### config.mk
export PLATFORM = ihp-sg13g2
export DESIGN_NAME = uart_tx_serializer
export DESIGN_NICKNAME = d
export VERILOG_FILES = /design/src/rtl/uart_pkg.sv /design/src/rtl/byte_fifo.sv /design/src/rtl/uart_tx_serializer.sv
export SDC_FILE = /design/constraint.sdc
export NUM_CORES = 1
export LEC_CHECK = 0
export BUFFER_PORTS_ARGS = -buffer_cell sg13g2_buf_1
export CAP_MARGIN = 0
export CORE_MARGIN = 20
export CORE_UTILIZATION = 55
export CTS_CLUSTER_SIZE = 6
export DETAILED_ROUTE_END_ITERATION = 6
export PLACE_DENSITY = 0.77
export SLEW_MARGIN = 10
export SYNTH_ARGS = -nofsm -noshare
export SYNTH_HDL_FRONTEND = slang
export SYNTH_SLANG_ARGS = --single-unit
### constraint.sdc
create_clock -name clk -period 2.9 [get_ports clk]
set_clock_uncertainty 0.15 [all_clocks]
set_input_delay 0.145 -clock clk [delete_from_list [all_inputs] [get_ports clk]]
set_output_delay 0.145 -clock clk [all_outputs]
set_load 0.005 [all_outputs]
### src/rtl/uart_pkg.sv
// Shared types and frame constants for the UART transmit serializer.
// UART_TX_PARITY_EN adds an even-parity bit to every frame.
package uart_pkg;

  typedef enum logic [2:0] {
    IDLE,
    START,
    DATA,
    PARITY,
    STOP
  } tx_state_t;

  localparam int DATA_BITS = 8;

`ifdef UART_TX_PARITY_EN
  localparam int FRAME_BITS = 11;
`else
  localparam int FRAME_BITS = 10;
`endif

  function automatic logic even_par(input logic [DATA_BITS-1:0] b);
    return ^b;
  endfunction

endpackage

### src/rtl/byte_fifo.sv
// Synchronous byte FIFO; push and pop may share an edge, even when full.
// Occupancy is one bit wider than the pointers so full and empty differ.
module byte_fifo
  import uart_pkg::*;
#(
  parameter int DEPTH_LOG2 = 4
) (
  input  logic                 clk,
  input  logic                 rst,
  input  logic                 push,
  input  logic                 pop,
  input  logic [DATA_BITS-1:0] din,
  output logic [DATA_BITS-1:0] dout,
  output logic [DEPTH_LOG2:0]  level,
  output logic                 full,
  output logic                 empty,
  output logic                 accept
);

  localparam int DEPTH = 2 ** DEPTH_LOG2;
  localparam logic [DEPTH_LOG2:0] FULL_LVL =
    {1'b1, {DEPTH_LOG2{1'b0}}};

  logic [DATA_BITS-1:0]  mem [DEPTH];
  logic [DEPTH_LOG2-1:0] wptr;
  logic [DEPTH_LOG2-1:0] rptr;
  logic                  do_pop;

  assign full   = (level == FULL_LVL);
  assign empty  = (level == '0);
  assign do_pop = pop & ~empty;
  assign accept = push & (~full | do_pop);
  assign dout   = mem[rptr];

  // pointer and occupancy bookkeeping
  always_ff @(posedge clk or posedge rst) begin
    if (rst) begin
      wptr  <= '0;
      rptr  <= '0;
      level <= '0;
    end else begin
      if (accept) wptr <= wptr + 1'b1;
      if (do_pop) rptr <= rptr + 1'b1;
      unique case ({accept, do_pop})
        2'b10:   level <= level + 1'b1;
        2'b01:   level <= level - 1'b1;
        default: ;
      endcase
    end
  end

  // storage needs no reset; only occupied slots are ever read
  always_ff @(posedge clk) begin
    if (accept) mem[wptr] <= din;
  end

endmodule

### src/rtl/uart_tx_serializer.sv
// Byte FIFO feeding an LSB-first async serial transmitter (8N1).
// Define UART_TX_PARITY_EN for an even-parity bit after the data.
module uart_tx_serializer
  import uart_pkg::*;
#(
  parameter int CLK_DIV         = 16,
  parameter int FIFO_DEPTH_LOG2 = 4,
  parameter int LOG             = 0
) (
  input  logic                       clk,
  input  logic                       mr,
  input  logic [7:0]                 d,
  input  logic                       _wr,
  output logic                       _txe,
  output logic                       busy,
  output logic                       overflow,
  output logic [FIFO_DEPTH_LOG2:0]   level,
  output logic                       txd
);

  localparam logic [15:0] BAUD_LOAD = 16'(CLK_DIV - 1);

  if (CLK_DIV < 2 || CLK_DIV > 65535) begin : g_bad_div
    $error("CLK_DIV must lie in 2..65535");
  end
  if (LOG != 0 && LOG != 1) begin : g_bad_log
    $error("LOG must be 0 or 1");
  end

  tx_state_t            state;
  tx_state_t            state_n;
  logic [15:0]          cnt;
  logic [15:0]          cnt_n;
  logic [DATA_BITS-1:0] shreg;
  logic [DATA_BITS-1:0] shreg_n;
  logic [2:0]           bit_idx;
  logic [2:0]           bit_idx_n;
  logic                 txd_n;
  logic                 wr_prev;
  logic                 push;
  logic                 pop;
  logic                 full;
  logic                 empty;
  logic                 accept;
  logic [DATA_BITS-1:0] head;

  // a held-low strobe only counts once: trigger on its falling edge
  assign push = wr_prev & ~_wr;

  byte_fifo #(
    .DEPTH_LOG2(FIFO_DEPTH_LOG2)
  ) u_fifo (
    .clk    (clk),
    .rst    (mr),
    .push   (push),
    .pop    (pop),
    .din    (d),
    .dout   (head),
    .level  (level),
    .full   (full),
    .empty  (empty),
    .accept (accept)
  );

  assign _txe = full;
  assign busy = (state != IDLE) | ~empty;

  // strobe history and sticky drop flag
  always_ff @(posedge clk or posedge mr) begin
    if (mr) begin
      wr_prev  <= 1'b1;
      overflow <= 1'b0;
    end else begin
      wr_prev <= _wr;
      if (push & ~accept) overflow <= 1'b1;
    end
  end

  // transmitter state register; txd is driven straight from a flop
  always_ff @(posedge clk or posedge mr) begin
    if (mr) begin
      state   <= IDLE;
      cnt     <= '0;
      shreg   <= '0;
      bit_idx <= '0;
      txd     <= 1'b1;
    end else begin
      state   <= state_n;
      cnt     <= cnt_n;
      shreg   <= shreg_n;
      bit_idx <= bit_idx_n;
      txd     <= txd_n;
    end
  end

  // next-state: each state holds one bit time, then advances
  always_comb begin
    state_n   = state;
    cnt_n     = cnt;
    shreg_n   = shreg;
    bit_idx_n = bit_idx;
    txd_n     = txd;
    pop       = 1'b0;
    if (state != IDLE && cnt != '0) begin
      cnt_n = cnt - 1'b1;
    end else begin
      unique case (state)
        IDLE: begin
          if (!empty) begin
            pop     = 1'b1;
            shreg_n = head;
            txd_n   = 1'b0;
            cnt_n   = BAUD_LOAD;
            state_n = START;
          end
        end
        START: begin
          state_n   = DATA;
          bit_idx_n = '0;
          txd_n     = shreg[0];
          cnt_n     = BAUD_LOAD;
        end
        DATA: begin
          cnt_n = BAUD_LOAD;
          if (bit_idx == 3'd7) begin
`ifdef UART_TX_PARITY_EN
            state_n = PARITY;
            txd_n   = even_par(shreg);
`else
            state_n = STOP;
            txd_n   = 1'b1;
`endif
          end else begin
            bit_idx_n = bit_idx + 1'b1;
            txd_n     = shreg[bit_idx_n];
          end
        end
        PARITY: begin
          state_n = STOP;
          txd_n   = 1'b1;
          cnt_n   = BAUD_LOAD;
        end
        STOP: begin
          // chain straight into the next frame when data waits
          if (!empty) begin
            pop     = 1'b1;
            shreg_n = head;
            txd_n   = 1'b0;
            cnt_n   = BAUD_LOAD;
            state_n = START;
          end else begin
            txd_n   = 1'b1;
            state_n = IDLE;
          end
        end
        default: begin
          state_n = IDLE;
          txd_n   = 1'b1;
        end
      endcase
    end
  end

endmodule

### ihp-sg13g2_excerpts/config.mk
# From ihp-sg13g2/config.mk (excerpt)
# A value set with ?= is a default, which the design's own settings replace.
export DONT_USE_CELLS += \
sg13g2_lgcp_1 \
sg13g2_sighold \
sg13g2_slgcp_1 \
sg13g2_dfrbp_2
export CORE_MARGIN ?= 17.5
export PLACE_DENSITY ?= 0.65
export MIN_ROUTING_LAYER    ?= Metal2
export MAX_ROUTING_LAYER    ?= Metal5
### ihp-sg13g2_excerpts/tech.lef
# From ihp-sg13g2/lef/sg13g2_tech.lef (excerpt)
LAYER Metal1
  TYPE ROUTING ;
  DIRECTION HORIZONTAL ;
  PITCH 0.42 ;
  WIDTH 0.16 ;
END Metal1
LAYER Metal2
  TYPE ROUTING ;
  DIRECTION VERTICAL ;
  PITCH 0.48 ;
  WIDTH 0.20 ;
END Metal2
LAYER Metal3
  TYPE ROUTING ;
  DIRECTION HORIZONTAL ;
  PITCH 0.42 ;
  WIDTH 0.20 ;
END Metal3
LAYER Metal4
  TYPE ROUTING ;
  DIRECTION VERTICAL ;
  PITCH 0.48 ;
  WIDTH 0.20 ;
END Metal4
LAYER Metal5
  TYPE ROUTING ;
  DIRECTION HORIZONTAL ;
  PITCH 0.42 ;
  WIDTH 0.20 ;
END Metal5
# From ihp-sg13g2/lef/sg13g2_stdcell.lef (excerpt)
SITE CoreSite
  CLASS CORE ;
  SIZE 0.48 BY 3.78 ;
END CoreSite
### ihp-sg13g2_excerpts/setRC.tcl
# From ihp-sg13g2/setRC.tcl (excerpt)
# kohm/um and pF/um, for estimates until the routed wires are extracted.
set_layer_rc -layer Metal2 -resistance 2.53519E-03 -capacitance 1.69121E-04
set_layer_rc -layer Metal3 -resistance 1.54329E-03 -capacitance 1.82832E-04
set_layer_rc -layer Metal4 -resistance 6.31424E-04 -capacitance 1.66454E-04
set_layer_rc -layer Metal5 -resistance 6.84051E-04 -capacitance 8.57431E-05
set_wire_rc -signal -resistance 2.07259E-03 -capacitance 1.73072E-04
set_wire_rc -clock -resistance 2.48603E-03 -capacitance 1.44812E-04
### ihp-sg13g2_excerpts/cells.lib
/* Parts of the Liberty data used for synthesis and timing (excerpt, values as in the source).
   Cells: for some kinds of gate, the type with the most instances after synthesis of the first run.
   Some cells of the worst setup path after layout of the first run are included. Some of that
   path's arcs have their delay table, with only the index points near the path's slews and loads.
   Of an arc's conditions, only those that set its delay on the path are kept. The other tables are
   samples, cut to their first index points. Everything else is left out. */
/* ihp-sg13g2/lib/sg13g2_stdcell_typ_1p20V_25C.lib */
library (sg13g2_stdcell_typ_1p20V_25C) {
  delay_model : table_lookup;
  capacitive_load_unit (1,pf);
  leakage_power_unit : "1pW";
  time_unit : "1ns";
  voltage_unit : "1V";
  nom_temperature : 25;
  nom_voltage : 1.2;
  operating_conditions (sg13g2_stdcell_typ_1p20V_25C) {
    process : 1;
    temperature : 25;
    voltage : 1.2;
  }
  power_lut_template (POWER_7x7ds1) {
    variable_1 : input_transition_time;
    variable_2 : total_output_net_capacitance;
  }
  lu_table_template (TIMING_DELAY_7x7ds1) {
    variable_1 : input_net_transition;
    variable_2 : total_output_net_capacitance;
  }
  power_lut_template (passive_POWER_7x1ds1) {
    variable_1 : input_transition_time;
  }
  cell (sg13g2_a21oi_2) {
    area : 14.5152;
    pin (Y) {
      direction : "output";
      function : "!((A1*A2)+B1)";
      timing () {
        related_pin : "A1";
        timing_sense : negative_unate;
        timing_type : combinational;
        cell_fall (TIMING_DELAY_7x7ds1) {
          index_1 ("0.0966, 0.174, 0.3294, 0.6408");
          index_2 ("0.001, 0.0468, 0.078");
          values ( \
            "0.0637239, 0.17566, 0.240317", \
            "0.0806653, 0.212489, 0.280869", \
            "0.103948, 0.270867, 0.350547", \
            "0.136403, 0.357858, 0.45845" \
          );
        }
      }
    }
    pin (A1) {
      direction : "input";
      capacitance : 0.00581304;
      rise_capacitance : 0.00575811;
      fall_capacitance : 0.00586796;
    }
    pin (A2) {
      direction : "input";
      capacitance : 0.00608028;
      rise_capacitance : 0.00617136;
      fall_capacitance : 0.0059892;
    }
    pin (B1) {
      direction : "input";
      capacitance : 0.00564011;
      rise_capacitance : 0.00578165;
      fall_capacitance : 0.00549856;
    }
  }
  cell (sg13g2_a22oi_1) {
    area : 10.8486;
    cell_leakage_power : 138.865;
    pin (Y) {
      direction : "output";
      function : "!((A1*A2)+(B1*B2))";
    }
    pin (A1) {
      direction : "input";
      capacitance : 0.00310361;
      rise_capacitance : 0.00308057;
      fall_capacitance : 0.00312665;
    }
    pin (A2) {
      direction : "input";
      capacitance : 0.00309569;
      rise_capacitance : 0.00314706;
      fall_capacitance : 0.00304433;
    }
    pin (B1) {
      direction : "input";
      capacitance : 0.00303787;
      rise_capacitance : 0.00317505;
      fall_capacitance : 0.0029007;
    }
    pin (B2) {
      direction : "input";
      capacitance : 0.00301539;
      rise_capacitance : 0.00307879;
      fall_capacitance : 0.002952;
    }
  }
  cell (sg13g2_buf_1) {
    area : 7.2576;
    cell_leakage_power : 110.317;
    pin (X) {
      direction : "output";
      function : "A";
      timing () {
        related_pin : "A";
        timing_sense : positive_unate;
        timing_type : combinational;
        cell_fall (TIMING_DELAY_7x7ds1) {
          index_1 ("0.0966, 0.174, 0.3294");
          index_2 ("0.0234, 0.039, 0.0648");
          values ( \
            "0.142136, 0.177085, 0.234525", \
            "0.163464, 0.198522, 0.256115", \
            "0.194589, 0.229552, 0.287209" \
          );
        }
      }
    }
    pin (A) {
      direction : "input";
      capacitance : 0.00226339;
      rise_capacitance : 0.00229273;
      fall_capacitance : 0.00223405;
    }
  }
  cell (sg13g2_dfrbpq_1) {
    area : 48.9888;
    cell_leakage_power : 510.516;
    pin (Q) {
      direction : "output";
      function : "IQ";
      timing () {
        related_pin : "CLK";
        timing_sense : non_unate;
        timing_type : rising_edge;
        cell_fall (TIMING_DELAY_7x7ds1) {
          index_1 ("0.0186, 0.0966");
          index_2 ("0.0234, 0.039");
          values ( \
            "0.209118, 0.243731", \
            "0.246853, 0.281603" \
          );
        }
      }
    }
    pin (CLK) {
      direction : "input";
      capacitance : 0.00276968;
      rise_capacitance : 0.00296935;
      fall_capacitance : 0.00253673;
      internal_power () {
        rise_power (passive_POWER_7x1ds1) {
          index_1 ("0.0186, 0.0966");
          values ( \
            "0.0110468, 0.0106605" \
          );
        }
      }
    }
    pin (D) {
      direction : "input";
      capacitance : 0.00141962;
      rise_capacitance : 0.00140953;
      fall_capacitance : 0.00142972;
    }
    pin (RESET_B) {
      direction : "input";
      capacitance : 0.00508666;
      rise_capacitance : 0.00509659;
      fall_capacitance : 0.00507838;
    }
    ff (IQ,IQN) {
      clear : "RESET_B'";
      clocked_on : "CLK";
      next_state : "D";
    }
  }
  cell (sg13g2_mux2_1) {
    area : 18.144;
    cell_leakage_power : 246.339;
    pin (X) {
      direction : "output";
      function : "(!S*A0)+(S*A1)";
      timing () {
        related_pin : "S";
        timing_sense : negative_unate;
        timing_type : combinational;
        when : "(A0 * !A1)";
        cell_fall (TIMING_DELAY_7x7ds1) {
          index_1 ("0.3294, 0.6408");
          index_2 ("0.001, 0.0234, 0.039");
          values ( \
            "0.223782, 0.289763, 0.326061", \
            "0.268417, 0.334422, 0.370815" \
          );
        }
      }
      internal_power () {
        related_pin : "S";
        rise_power (POWER_7x7ds1) {
          index_1 ("0.0186, 0.0966");
          index_2 ("0.001, 0.0234");
          values ( \
            "0.00907677, 0.00945737", \
            "0.00898543, 0.00934673" \
          );
        }
      }
    }
    pin (A0) {
      direction : "input";
      capacitance : 0.00278055;
      rise_capacitance : 0.00282301;
      fall_capacitance : 0.00273808;
    }
    pin (A1) {
      direction : "input";
      capacitance : 0.00288461;
      rise_capacitance : 0.0029269;
      fall_capacitance : 0.00284232;
    }
    pin (S) {
      direction : "input";
      capacitance : 0.00505031;
      rise_capacitance : 0.00509659;
      fall_capacitance : 0.00500403;
    }
  }
  cell (sg13g2_o21ai_1) {
    area : 9.072;
    cell_leakage_power : 126.64;
    pin (Y) {
      direction : "output";
      function : "!((A1+A2)*B1)";
      timing () {
        related_pin : "A1";
        timing_sense : negative_unate;
        timing_type : combinational;
        cell_rise (TIMING_DELAY_7x7ds1) {
          index_1 ("0.0966, 0.174");
          index_2 ("0.039, 0.0648");
          values ( \
            "0.363672, 0.540956", \
            "0.391799, 0.569293" \
          );
        }
      }
      timing () {
        related_pin : "A2";
        timing_sense : negative_unate;
        timing_type : combinational;
        cell_rise (TIMING_DELAY_7x7ds1) {
          index_1 ("0.0186, 0.0966");
          index_2 ("0.001, 0.0234, 0.039, 0.0648");
          values ( \
            "0.0584838, 0.216364, 0.323736, 0.501108", \
            "0.0878974, 0.251992, 0.359716, 0.537206" \
          );
        }
      }
    }
    pin (A1) {
      direction : "input";
      capacitance : 0.00337155;
      rise_capacitance : 0.00346418;
      fall_capacitance : 0.00327892;
    }
    pin (A2) {
      direction : "input";
      capacitance : 0.0033406;
      rise_capacitance : 0.00352754;
      fall_capacitance : 0.00315366;
    }
    pin (B1) {
      direction : "input";
      capacitance : 0.00320963;
      rise_capacitance : 0.00329962;
      fall_capacitance : 0.00311964;
    }
  }
  cell (sg13g2_or4_1) {
    area : 14.5152;
    pin (X) {
      direction : "output";
      function : "(A+B+C+D)";
      timing () {
        related_pin : "B";
        timing_sense : positive_unate;
        timing_type : combinational;
        cell_fall (TIMING_DELAY_7x7ds1) {
          index_1 ("0.0186, 0.0966, 0.174");
          index_2 ("0.001, 0.0234");
          values ( \
            "0.181325, 0.268258", \
            "0.207851, 0.294941", \
            "0.227657, 0.315357" \
          );
        }
      }
    }
    pin (A) {
      direction : "input";
      capacitance : 0.00258785;
      rise_capacitance : 0.00260102;
      fall_capacitance : 0.00257468;
    }
    pin (B) {
      direction : "input";
      capacitance : 0.00249715;
      rise_capacitance : 0.00253225;
      fall_capacitance : 0.00246206;
    }
    pin (C) {
      direction : "input";
      capacitance : 0.00246439;
      rise_capacitance : 0.00251537;
      fall_capacitance : 0.00241342;
    }
    pin (D) {
      direction : "input";
      capacitance : 0.00238229;
      rise_capacitance : 0.00248657;
      fall_capacitance : 0.00227801;
    }
  }
}
Word level (Yosys, flattened, before mapping):

Memories as Yosys holds them, arrays and structs flattened. A register that Yosys moved wholly into a read port is not among the register bits.
Index checks and enable logic that the tools add are counted.

* memories: 1
* memory bits (read-only): 0
* register bits after elaboration: 38
* input bits: 11
* bits in latches: 0
* RAM bits: 128

* equal/unequal tests: 12
* mux-type cells: 21
* div/mod/pow operators: 0
* shift-type cells: 0
* multiply operators: 0
* bitwise logic cells: 11
* reduce and logical (&&, ||, !) cells: 15
* magnitude comparators: 1
* add/sub/neg operators: 6

Memory list
* u_fifo.mem: words 16, width 8, rd ports 1, clocked after Yosys merged registers in 1, write ports 1, RTL line byte_fifo.sv:24 `logic [DATA_BITS-1:0] mem [DEPTH];`

Operators by type and width (count)
* 2-to-1 mux 16 bit: 2
* one-hot mux 16 bit (2 select lines): 1
* nonzero test 16 bit: 1
* subtractor 16 x 1 -> 16 bit, second input constant: 1
* one-hot mux 3 bit (5 select lines): 1
* 2-to-1 mux 1 bit: 10
* one-hot mux 5 bit (2 select lines): 1
* 2-to-1 mux 3 bit: 3
* AND reduction 3 bit: 3
* adder 4 x 1 -> 4 bit, second input constant: 2
* equality test 3 x 2 -> 1 bit, second input constant: 2
* equality test 3 bit, second input constant: 2
* != test 2 bit, second input constant: 3
* one-hot mux 3 bit (2 select lines): 1
* nonzero test 3 bit: 2
* adder 5 x 1 -> 5 bit, second input constant: 1
* equality test 5 bit, second input constant: 1
* logical NOT 5 bit: 1
* NOT 1 bit: 5
* subtractor 5 x 1 -> 5 bit, second input constant: 1
* AND 1 bit: 4
* < comparator 3 x 4 -> 1 bit, second input constant: 1
* one-hot mux 1 bit (4 select lines): 1
* AND reduction 2 bit: 2
* 12 further kinds: 14

Longest topological paths before layout:

Gate-level depths: netlist of the first run.

* depth after elaboration: 9
* depth in mapped cells: 10

Hierarchy:

A second synthesis of the first run with hierarchy kept.

* cells, all modules: 707
* area, all modules: 15634.4 µm²

Modules (own cells, without submodules)
* byte_fifo: cells each 516, instances 1, area an instance 12363.1 µm², sequential area each 6907.4 µm²
* uart_tx_serializer: cells each 191, instances 1, area an instance 3271.3 µm², sequential area each 1616.6 µm²

Least setup slack after synthesis of the first run:

Ideal clock, no wire load.

* kind: register to register
* from: reg cnt[8]
* to: mem u_fifo.mem[0][0]
* clock period less this slack: 1.720 ns
* arrival time: 1.452 ns
* path slack: 1.180 ns
* stages on the path, launching flop included: 10
* setup time: 0.118 ns
* cells stage by stage: dfrbpq_1 or4_1 buf_4 or4_1 buf_4 nor4_2 buf_8 o21ai_1 buf_4 mux2_1

* longest elaborated chain between the ends: 8

Ends and longest elaborated chain
* start: declaration: RTL line uart_tx_serializer.sv:32 `logic [15:0] cnt;`
* start signal: assignment: RTL line uart_tx_serializer.sv:89 `cnt <= cnt_n;`
* nonzero test 16 bit: RTL line uart_tx_serializer.sv:104 `if (state != IDLE && cnt != '0) begin`
* logical AND 1 bit: RTL line uart_tx_serializer.sv:104
* 2-to-1 mux 1 bit: RTL line uart_tx_serializer.sv:104
* AND 1 bit: RTL line byte_fifo.sv:31 `assign do_pop = pop & ~empty;`
* bitwise OR 1 bit: RTL line byte_fifo.sv:32 `assign accept = push & (~full | do_pop);`
* AND 1 bit: RTL line byte_fifo.sv:32
* 2-to-1 mux 1 bit: RTL line byte_fifo.sv:54 `if (accept) mem[wptr] <= din;`
* 2-to-1 mux 1 bit (not written as such): RTL line byte_fifo.sv:54
* end: declaration: RTL line byte_fifo.sv:24

No other way between the ends.

Worst setup path after layout of the first run:

* from: reg u_fifo.level[1]
* to: mem u_fifo.mem[9][2]

* longest elaborated chain between the ends: 9

Ends and longest elaborated chain
* start: declaration: RTL line byte_fifo.sv:14 `output logic [DEPTH_LOG2:0] level,`
* start signal: assignment: RTL line byte_fifo.sv:45 `2'b10: level <= level + 1'b1;`
* start signal: assignment: RTL line byte_fifo.sv:46 `2'b01: level <= level - 1'b1;`
* logical NOT 5 bit: RTL line byte_fifo.sv:30 `assign empty = (level == '0);`
* 2-to-1 mux 1 bit: RTL line uart_tx_serializer.sv:109, uart_tx_serializer.sv:145
* 2-to-1 mux 1 bit
* 2-to-1 mux 1 bit: RTL line uart_tx_serializer.sv:104
* AND 1 bit: RTL line byte_fifo.sv:31
* bitwise OR 1 bit (*): RTL line byte_fifo.sv:32
* AND 1 bit (*): RTL line byte_fifo.sv:32
* 2-to-1 mux 1 bit (*): RTL line byte_fifo.sv:54
* 2-to-1 mux 1 bit (not written as such) (*): RTL line byte_fifo.sv:54

Mark *: on every way between the ends. The rest lies on a longest branch, timed or not.

Use of the excerpt's cells after synthesis of the first run:

Instances and area
* dfrbpq_1: count 174, area of all instances 8524.1 µm²
* mux2_1: count 140, area of all instances 2540.2 µm²
* buf_1: count 51, area of all instances 370.1 µm²
* o21ai_1: count 38, area of all instances 344.7 µm²
* a22oi_1: count 29, area of all instances 314.6 µm²
* or4_1: count 6, area of all instances 87.1 µm²
* a21oi_2: count 1, area of all instances 14.5 µm²
* types not in the excerpt (27): count 238, area of all instances 3253.2 µm²
* all cells: count 677, area of all instances 15448.5 µm²

Cell delays on the worst setup path of the routed design of the first run:

Loads are pin plus wire capacitance. Wire resistance can move a delay away from a plain table lookup.

* kind: register to register
* clock arrival at the launching flip-flop: 0.3716 ns

Arc by arc
* dfrbpq_1: timing arc CLK->Q, transitions rise->fall, wire delay to the input 0.0000 ns, input transition 0.0263 ns, fanout 7, load 0.0365 pF, cell delay 0.2412 ns
* or4_1: timing arc B->X, transitions fall->fall, wire delay to the input 0.0009 ns, input transition 0.1171 ns, fanout 3, load 0.0156 pF, cell delay 0.2699 ns
* o21ai_1: timing arc A2->Y, transitions fall->rise, wire delay to the input 0.0002 ns, input transition 0.0833 ns, fanout 6, load 0.0279 pF, cell delay 0.2769 ns
* a21oi_2: timing arc A1->Y, transitions rise->fall, wire delay to the input 0.0004 ns, input transition 0.2988 ns, fanout 2, load 0.0135 pF, cell delay 0.1429 ns
* buf_1: timing arc A->X, transitions fall->fall, wire delay to the input 0.0002 ns, input transition 0.0995 ns, fanout 8, load 0.0331 pF, cell delay 0.1644 ns
* buf_1: timing arc A->X, transitions fall->fall, wire delay to the input 0.0001 ns, input transition 0.1082 ns, fanout 8, load 0.0416 pF, cell delay 0.1857 ns
* o21ai_1: timing arc A1->Y, transitions fall->rise, wire delay to the input 0.0007 ns, input transition 0.1340 ns, fanout 8, load 0.0596 pF, cell delay 0.5177 ns
* mux2_1: timing arc S->X, transitions rise->fall, wire delay to the input 0.0009 ns, input transition 0.6006 ns, fanout 1, load 0.0056 pF, cell delay 0.2762 ns

* arrival time: 2.4499 ns
* required time: 2.9965 ns
* path slack: 0.5466 ns

==> results by group, run 1 <==
Run status
  – Status: complete, but fails checks
  – Violated checks: fanout limit

Die
  – Io pins: 20
  – Die W: 207.6 um
  – Num rows: 43
  – Tap Cells: 0
  – Core area: 27150 sq um
  – Initial core utilization: 56.90%
  – Die area: 43100 sq um
  – Die Ht: 207.6 um

Clocking
  – Root Buffer: buf_8
  – CTS tree: done
  – Sink Count: 174
  – CTS Buffer Depth: 3
  – Total CTS buffers: 49
  – Postcts setup bufs: 0
  – Clock Pin Slew Worst Setup and Hold Paths: 30 ps
  – # H-tree levels: 5
  – Worst-Skew Late Latency: 380 ps
  – Post-CTS Hold Buffers: 8
  – Resized cells post-CTS: 0

Finish
  – Layout fillers: 1174
  – Share of cells above drive strength 1: 6.109%
  – Antenna Cells: 0
  – Layout area overhead: 16.70%
  – Layout Nets: 883

Worst setup path
  – Worst path max stage delay: 520 ps
  – Startpoint Class: flip-flop
  – Buf+Inv Stages, Crit Path: 2
  – Max FO, Critical Path: 8
  – Crit Path Category: flip-flop to flip-flop
  – Worst Path Arrival: 2450 ps
  – Critical Path Sink Type: flip-flop
  – Cell family with most CP delay: compound AO/OA/AOI/OAI gates
  – Worst-path cell chain: or4_1 -> o21ai_1 -> a21oi_2 -> buf_1 -> buf_1 -> o21ai_1 -> mux2_1
  – Crit-path slowest cell: o21ai_1
  – Critical Path RT: 3000 ps

Route
  – Drc violations: 0
  – Post-route ant nets: 0
  – Routed via count: 5729
  – Routed WL: 26270 um
  – Via density: 6.481
  – Starting DRC count in detailed routing: 410
  – Routed wire per std cell: 29.72 um
  – Drt pass-1 iters: 5

Placement
  – Count of input and output buffers: 19
  – Post-DP HPWL: 18940 um
  – Placer Congestion: 0.4675

STA
  – Pins over their fanout limit: 1
  – Final hold violations: 0
  – Max Slew Vio Count: 0
  – Worst-margin pin slew: 600.6 ps
  – WHS: 52.45 ps
  – RSZ-0062 raised after global routing: false
  – Final TNS setup: 0 ps
  – Fmax: 424.9 MHz
  – Tcrit/Tclk final: 81.15%
  – Time the worst path needs with I/O delays and setup: 2353 ps
  – Slew HR: 76.05%
  – Final setup fails: 0

Synthesis
  – Syn. warnings: 1
  – Number of library cell types mapped by synthesis: 34
  – Sequential-to-total area share from yosys stat: 55.18%
  – Syn Area/Cell: 22.82 sq um
  – Netlist Area Pre-Place: 15450 sq um
  – #FFs+latches synth: 174
  – Post-Syn Instances: 677

GRT
  – GRT Overall Usage: 8.442%
  – Vias in the first global route: 6033
  – Largest net degree at the start of global routing: 17
  – Remaining global-route overflow: 0
  – Initial antenna violation count: 0
  – First-pass GRT wire length: 41810 um

Power
  – P_leak: 707.5 nW
  – Worst IR Drop VDD: 7291 uV
  – Pwr Density: 539.9 nW/um^2

Flow run
  – Max Cap Viol: 0

Min path
  – Hold Path Class: input pin to flip-flop
## stage by stage
step | power [mW] | util, % | instance area [sq um] | cells | setup WS (ps)
final | 9.734 | 66.41 | 18030 | 884 | 546.6
after global routing | 10.12 | 66.41 | 18030 | 884 | 435.5
after CTS | 9.742 | 66.41 | 18030 | 884 | 553.9
after global placement | 7.149 | 60.10 | 16320 | 813 | 743.7
after floorplan | 6.762 | - | 16370 | 804 | 1180
after detailed placement | 7.274 | 60.10 | 16320 | 813 | 609.4
## flip-flops by register name, summed over array words and instances (netlist names)
register,count
shreg,8
overflow,1
cnt,16
u_fifo.level,5
wr_prev,1
txd,1
state,3
u_fifo.rptr,4
bit_idx,3
u_fifo.wptr,4
u_fifo.mem,128
## cell families after synthesis
group                     Yosys count  synth area share [%]
muxes                             173                 24.58
xor gates and xnor gates           13                 1.221
and+or+nand+nor                   126                 7.681
buffers and inverters              95                 4.992
DFF                               174                 55.18
other                               1               0.04698
AOI/OAI and AO/OA                  95                 6.300
## where the power goes
group | switching, mW | internal, mW
Sequential | 0.435 | 4.62
Combinational | 0.965 | 1.27
Clock | 0.793 | 1.65
## Yosys cell counts
| cell | instances | share of area (%) |
|---|---|---|
| mux4_1 | 33 | 8.1 |
| or2_1 | 12 | 0.70 |
| nor2b_1 | 3 | 0.18 |
| nor4_1 | 6 | 0.42 |
| nor3_2 | 1 | 0.11 |
| o21ai_1 | 38 | 2.2 |
| buf_2 | 12 | 0.70 |
| nand4_1 | 2 | 0.14 |
| nand3b_1 | 4 | 0.33 |
| tiehi | 1 | 0.047 |
| and2_1 | 5 | 0.29 |
| nor3_1 | 14 | 0.82 |
| buf_8 | 1 | 0.15 |
| and3_1 | 1 | 0.082 |
| a22oi_1 | 29 | 2.0 |
| or4_1 | 6 | 0.56 |
| a21oi_2 | 1 | 0.094 |
| a21oi_1 | 15 | 0.88 |
| xnor2_1 | 8 | 0.75 |
| nor4_2 | 3 | 0.42 |
| xor2_1 | 5 | 0.47 |
| nor2_1 | 20 | 0.94 |
| mux2_1 | 140 | 16 |
| or3_1 | 2 | 0.16 |
| and4_1 | 1 | 0.094 |
| a221oi_1 | 6 | 0.56 |
| dfrbpq_1 | 174 | 55 |
| buf_4 | 11 | 1.0 |
| inv_1 | 20 | 0.70 |
| buf_1 | 51 | 2.4 |
| nand3_1 | 14 | 0.82 |
| nand2_1 | 24 | 1.1 |
| nand2b_1 | 8 | 0.47 |
| a21o_1 | 6 | 0.49 |
## routing by layer
| layer | global-route usage [%] | vias to the layer above | routed length [um] |
|---|---|---|---|
| Metal1 | - | 2890 | - |
| Metal2 | 21.68 | 2656 | 14150 |
| Metal5 | 0 | - | 77 |
| Metal4 | 0.04165 | 8 | 878 |
| Metal3 | 13.01 | 175 | 11160 |
## worst min-delay path, cell delays in order
cell and delay [ps]:
buf_1 80, buf_1 170, mux2_1 140
## cells in the final DEF (no fill, tap or decap), types with 15 or more instances in the layout
cell type,netlist,routed
tiehi,1,128
a22oi_1,29,29
buf_1,51,84
mux2_1,140,140
o21ai_1,38,38
a21oi_1,15,15
nand2_1,24,24
buf_16,0,16
nor2_1,20,20
inv_1,20,34
buf_8,1,33
mux4_1,33,33
dfrbpq_1,174,174
## path summary, 6_finish.rpt
| path | endpoint | cells past startpoint | startpoint | slack [ps] |
|---|---|---|---|---|
| max in group asynchronous | shreg[4] | 6 | mr | 1650 |
| setup reg to reg | u_fifo.mem[9][2] | 7 | u_fifo.level[1] | 550 |
| hold / removal | u_fifo.mem[0][6] | 3 | d[6] | 50 |
| min in group asynchronous | bit_idx[2] | 3 | mr | 300 |
| setup / recovery | u_fifo.mem[9][2] | 7 | u_fifo.level[1] | 550 |
| hold reg to reg | overflow | 1 | overflow | 140 |
## area by class of cell
cell class                      count  area (sq um)  area share (%)
Tie cell                          128         929.0           5.152
Sequential cell                   174          8524           47.28
Timing Repair Buffer               92         740.3           4.106
Multi-Input combinational cell    407          6147           34.09
Clock buffer                       49          1504           8.343
Inverter                           20         108.9          0.6038
Clock inverter                     14         76.20          0.4227
Power figures use the tool's default switching activity.
==> inputs of run 2 (changes only) <==
PLACE_DENSITY = 0.8   (was 0.77)
clock period = 2.1 ns   (was 2.9 ns; I/O delays follow)
==> results by group, run 2 (synthesized netlist as in run 1, its figures left out) <==
Run status
  – Status: complete, but fails checks
  – Violated checks: fanout limit

Power
  – Pwr Density: 740.3 nW/um^2 (+37%)
  – P_leak: 699.7 nW (-1.1%)
  – Worst IR Drop VDD: 5070 uV (-30%)

Placement
  – Post-DP HPWL: 19270 um (+1.7%)
  – Placer Congestion: 0.5032 (+7.6%)
  – Post-Place Cell Area: 16480 sq um (+1.0%)
  – Count of input and output buffers: 19 (unchanged)

GRT
  – Largest net degree at the start of global routing: 17 (unchanged)
  – First-pass GRT wire length: 42090 um (+0.67%)
  – Initial antenna violation count: 0 (unchanged)
  – Grt peak-use layer: Metal2
  – GRT Overall Usage: 8.456% (+0.014 points)
  – Metal4 Usage GRT: 0.03124% (-0.010 points)
  – GRT Metal3 Usage: 13.00% (about the same)
  – GR Util Metal2: 21.76% (+0.083 points)
  – Remaining global-route overflow: 0 (unchanged)
  – Vias in the first global route: 6125 (+1.5%)

Route
  – Routed via count: 5829 (+1.7%)
  – Routed wire per std cell: 29.59 um (-0.42%)
  – Drc violations: 0 (unchanged)
  – Drt pass-1 iters: 5 (unchanged)
  – Via density: 6.477 (about the same)
  – Routed WL: 26630 um (+1.4%)
  – Starting DRC count in detailed routing: 391 (-4.6%)
  – Post-route ant nets: 0 (unchanged)

Clocking
  – # H-tree levels: 5 (unchanged)
  – Worst-Skew Late Latency: 370 ps (about the same)
  – Sink Count: 174 (unchanged)
  – CTS Buffer Depth: 3 (unchanged)
  – Total CTS buffers: 49 (unchanged)
  – Root Buffer: buf_8
  – CTS tree: done
  – Clock Pin Slew Worst Setup and Hold Paths: 30 ps (about the same)

Min path
  – Hold Path Class: input pin to flip-flop

STA
  – Worst-margin pin slew: 416.2 ps (-184.4 ps)
  – Final TNS setup: 0 ps (unchanged)
  – Final setup fails: 0 (unchanged)
  – Time the worst path needs with I/O delays and setup: 1983 ps (-370.9 ps)
  – Slew HR: 83.40% (+7.4 points)
  – Pins over their fanout limit: 1 (unchanged)
  – Max Slew Vio Count: 0 (unchanged)
  – WHS: 83.35 ps (+30.90 ps)
  – RSZ-0062 raised after global routing: false
  – Final hold violations: 0 (unchanged)
  – Fmax: 504.4 MHz (+19%)
  – Tcrit/Tclk final: 94.41% (+13 points)

Finish
  – Max reg flops: 128 (unchanged)
  – Layout Nets: 899 (+1.8%)
  – Commonest cells after routing, fill and taps aside: dfrbpq_1, mux2_1, tiehi
  – Largest regs: u_fifo.mem x128, cnt x16, shreg x8
  – Layout area overhead: 17.98%
  – Most common cell after layout, fill and taps aside: dfrbpq_1
  – Antenna Cells: 0 (unchanged)
  – Fin area: 18230 sq um (+1.1%)
  – Most flop-heavy register: u_fifo.mem
  – Share of cells above drive strength 1: 8.111% (+2.0 points)

Worst setup path
  – Critical Path RT: 2200 ps (-800 ps)
  – Crit Path Category: flip-flop to flip-flop
  – Crit-path slowest cell: nor4_2
  – Max FO, Critical Path: 8 (unchanged)
  – Worst path max stage delay: 400 ps (-120 ps)
  – Worst Path Arrival: 2080 ps (-370 ps)
  – Critical Path Sink Type: flip-flop
  – Startpoint Class: flip-flop
  – Worst-path cell chain: or4_1 -> or2_1 -> nor4_2 -> buf_8 -> o21ai_1 -> buf_2 -> mux2_1

Die
  – Tap Cells: 0 (unchanged)
  – Num rows: 43 (unchanged)
  – Die Ht: 207.6 um (unchanged)
  – Die W: 207.6 um (unchanged)
  – Io pins: 20 (unchanged)
  – Die area: 43100 sq um (unchanged)
  – Core area: 27150 sq um (unchanged)
  – Initial core utilization: 56.90% (unchanged)

Flow run
  – Max Cap Viol: 0 (unchanged)
[run 2: cell types whose count changed in the layout (fill, tap and decap cells not counted), sizes merged]
cell / change
dlygate4sd3: +2
buf: +14
[run 2: path summary, 6_finish.rpt]
check | depth (start not counted) | to | from | slack, ps
max in group asynchronous | 5 | overflow | mr | 1030
worst max register to register | 7 | u_fifo.mem[11][4] | cnt[0] | 120
worst min register to register | 2 | txd | txd | 140
worst max-delay path | 7 | u_fifo.mem[11][4] | cnt[0] | 120
min in group asynchronous | 3 | cnt[5] | mr | 210
worst min-delay path | 3 | wr_prev | _wr | 80
[run 2: metal layers]
layer	up-vias	wire length, um
Metal4	0	871
Metal1	2920	-
Metal3	166	11380
Metal5	-	0
Metal2	2743	14380
[run 2: worst max-delay path, delay by kind of cell, from the launching register on]
kind | cells | cell delay [ps]
mux | 1 | 160
simple gates | 3 | 880
flops | 1 | 220
buf+inv | 2 | 350
compound gates | 1 | 90
[run 2: cell type report]
| class | count | area, sq um |
|---|---|---|
| Tie cell | 128 | 929.0 |
| Multi-Input combinational cell | 407 | 6147 |
| Inverter | 20 | 108.9 |
| Fill cell | 1157 | 8923 |
| Sequential cell | 174 | 8524 |
| Timing Repair Buffer | 108 | 938.0 |
| Clock inverter | 14 | 76.20 |
| Clock buffer | 49 | 1504 |
[run 2: metrics by stage]
step | worst slack [ps] | power, mW | cells | util, %
final | 117.5 | 13.49 | 900 | 67.13
after global routing | 12.63 | 14.03 | 900 | 67.13
after CTS | 88.69 | 13.52 | 900 | 67.13
after global placement | 169.1 | 9.946 | 827 | 60.71
after detailed placement | 136.1 | 10.12 | 827 | 60.71
after floorplan | 379.8 | 9.338 | 804 | -
[run 2: timing repair]
action | CTS | global route
setup buffers | 0 | 0
endpoints found under the hold margin | 57 | 0
hold buffers | 10 | 0
endpoints found under the setup margin | 0 | 12
gates resized for setup | 0 | 0
[run 2: report_power, final]
part	switching, mW	internal [mW]	total, mW
sequential	0.626	6.38	7.00
clock	1.07	2.28	3.35
combinational	1.35	1.79	3.14
total	3.05	10.4	13.5
==> inputs of run 3 (changes only) <==
BUFFER_PORTS_ARGS = not set   (was -buffer_cell sg13g2_buf_1)
DONT_BUFFER_PORTS = 1   (was not set)
PLACE_DENSITY = not set   (was 0.8)
PLACE_DENSITY_LB_ADDON = 0.12   (was not set)
SYNTH_HIERARCHICAL = 1   (was not set)
==> results by group, run 3 <==
Worst setup path
  – Worst Path Arrival: 2050 ps (-30 ps)
  – Startpoint Class: flip-flop
  – R2R setup slack: 140 ps (+20 ps)
  – Critical Path RT: 2190 ps (about the same)
  – Critical Path Sink Type: flip-flop
  – Crit Path Category: flip-flop to flip-flop
  – Max FO, Critical Path: 8 (unchanged)

Synthesis
  – Top FF cell, synth: dfrbpq_1
  – Top cell type's share of synthesized area: 54.52% (-0.66 points)
  – Area leader, netlist: dfrbpq_1
  – Most numerous cell in the Yosys netlist: dfrbpq_1
  – Post-synth top cells: dfrbpq_1, mux2_1, o21ai_1
  – Netlist Area Pre-Place: 15630 sq um (+1.2%)
  – Sequential-to-total area share from yosys stat: 54.52% (-0.66 points)
  – Area contributors post-synth: dfrbpq_1, mux2_1, mux4_1, o21ai_1, nand2_1
  – Syn Area/Cell: 22.11 sq um (-3.1%)
  – #FFs+latches synth: 174 (unchanged)
  – Syn. warnings: 4 (+3)
  – Number of library cell types mapped by synthesis: 36 (+5.9%)
  – Post-Syn Instances: 707 (+4.4%)

Clocking
  – CTS Buffer Depth: 3 (unchanged)
  – Worst-Skew Late Latency: 370 ps (about the same)
  – # H-tree levels: 5 (unchanged)
  – Total CTS buffers: 49 (unchanged)
  – Clock Pin Slew Worst Setup and Hold Paths: 30 ps (about the same)
  – CTS tree: done
  – Root Buffer: buf_8
  – Sink Count: 174 (unchanged)

Die
  – Die Ht: 208.6 um (+0.48%)
  – Io pins: 20 (unchanged)
  – Core area: 27310 sq um (+0.57%)
  – Num rows: 43 (unchanged)
  – Die W: 208.6 um (+0.48%)
  – Initial core utilization: 57.26% (+0.35 points)
  – Tap Cells: 0 (unchanged)
  – Die area: 43510 sq um (+0.97%)

Placement
  – Dpl cells: 825 (-0.24%)
  – Post-DP HPWL: 18600 um (-3.4%)
  – Placer Congestion: 0.4637 (-7.8%)
  – Post-Place Cell Area: 16260 sq um (-1.3%)
  – Count of input and output buffers: 0 (-19)

Finish
  – Antenna Cells: 0 (unchanged)
  – Max reg flops: 128 (unchanged)
  – Fin area: 18150 sq um (-0.43%)
  – Commonest cells after routing, fill and taps aside: dfrbpq_1, mux2_1, tiehi
  – Layout Utilization: 66.47% (-0.67 points)
  – Layout Nets: 914 (+1.7%)
  – Most flop-heavy register: u_fifo/mem
  – Layout area overhead: 16.08%
  – Share of cells above drive strength 1: 8.197% (+0.086 points)
  – Fin cells: 915 (+1.7%)
  – Most common cell after layout, fill and taps aside: dfrbpq_1
  – Largest regs: u_fifo/mem x128, cnt x16, shreg x8

STA
  – WHS: 40.17 ps (-43.18 ps)
  – Max Slew Vio Count: 0 (unchanged)
  – Pins over their fanout limit: 1 (unchanged)
  – Fmax: 509.9 MHz (+1.1%)
  – Final setup fails: 0 (unchanged)
  – Time the worst path needs with I/O delays and setup: 1961 ps (-21.32 ps)
  – Slew HR: 84.25% (+0.85 points)
  – Worst-margin pin slew: 394.9 ps (-21.36 ps)
  – Tcrit/Tclk final: 93.39% (-1.0 points)
  – Final hold violations: 0 (unchanged)

GRT
  – Largest net degree at the start of global routing: 17 (unchanged)
  – Vias in the first global route: 5943 (-3.0%)
  – Initial antenna violation count: 0 (unchanged)
  – First-pass GRT wire length: 40890 um (-2.9%)
  – Remaining global-route overflow: 0 (unchanged)
  – GRT Overall Usage: 8.282% (-0.17 points)

Route
  – Drt pass-1 iters: 4 (-1)
  – Drc violations: 0 (unchanged)
  – Routed WL: 26730 um (+0.35%)
  – Routed via count: 5765 (-1.1%)
  – Routed wire per std cell: 29.21 um (-1.3%)
  – Post-route ant nets: 0 (unchanged)
  – Starting DRC count in detailed routing: 290 (-26%)
  – Via density: 6.301 (-2.7%)

Power
  – Pwr Density: 740.0 nW/um^2 (about the same)
  – Worst IR Drop VDD: 11380 uV (+120%)
  – Overall Power: 13.43 mW (-0.47%)
  – P_leak: 699.9 nW (about the same)

Flow run
  – Max Cap Viol: 0 (unchanged)

Run status
  – Violated checks: fanout limit
  – Status: complete, but fails checks

Min path
  – Hold Path Class: input pin to flip-flop
[run 3: cell types whose count changed in the layout (fill, tap and decap cells not counted), moves of 9 or more]
cell / delta
nand2_1: +13
a22oi_1: -22
o21ai_1: +9
mux4_1: -10
buf_1: -29
nor2_1: +15
nand2b_1: +11
mux2_1: +17
[run 3: path summary, 6_finish.rpt]
kind                                       start                 to  cells after the start
max in group asynchronous                     mr            cnt[14]                      4
worst min-delay path                         _wr            wr_prev                      2
worst max-delay path                      cnt[1]  u_fifo/mem[11][2]                     10
worst min register to register  u_fifo/mem[5][4]   u_fifo/mem[5][4]                      1
worst max register to register            cnt[1]  u_fifo/mem[11][2]                     10
min in group asynchronous                     mr                txd                      2
[run 3: repair_timing]
action,4_1_cts,5_1_grt
endpoints found under the hold margin,145,0
resized for setup,0,4
hold buffers,10,0
setup buffers,0,1
setup endpoints to repair,0,55
[run 3: cell families after synthesis]
kind of cell    synth area share [%]
xor+xnor                       1.021
other cells                  0.04642
mux                            23.83
buf+inv                        5.269
compound gates                 5.337
simple gates                   9.980
flops                          54.52
[run 3: area by class of cell]
class | instances | area [sq um]
clock buffers | 49 | 1504
clock inverters | 14 | 76.20
fillers | 1226 | 9157
inverters | 23 | 125.2
multi-input cells | 450 | 6291
flip-flops and latches | 174 | 8524
tie cells | 128 | 929.0
repair buffers | 77 | 700.4
[run 3: critical path: stages (launching register included)]
cell and delay (ps):
dfrbpq_1 210, nor4_2 210, nand3_1 140, o21ai_1 160, nand2_2 90, inv_1 90
or3_1 130, nand3_1 140, nor2_1 100, buf_2 200, mux2_1 210
[run 3: layer usage]
metal   track usage [%]  wire (um)  part of all wire [%]  vias up
Metal3            13.54      11840                    44      141
Metal1                -          -                     -     2955
Metal4           0.1855        929                   3.5        0
Metal2            20.10      13960                    52     2669
Metal5                0          0                     0        -
[run 3: power breakdown]
group | internal (mW) | switching [mW]
clock | 2.28 | 1.08
combinational | 1.74 | 1.35
sequential | 6.38 | 0.610
[run 3: stage by stage]
step / setup TNS (ps) / setup slack [ps]
finish: 0 / 138.8
global route: -20.26 / -14.78
CTS: 0 / 64.57
detailed placement: 0 / 73.15
global placement: 0 / 125.9
floorplan: 0 / 52.02
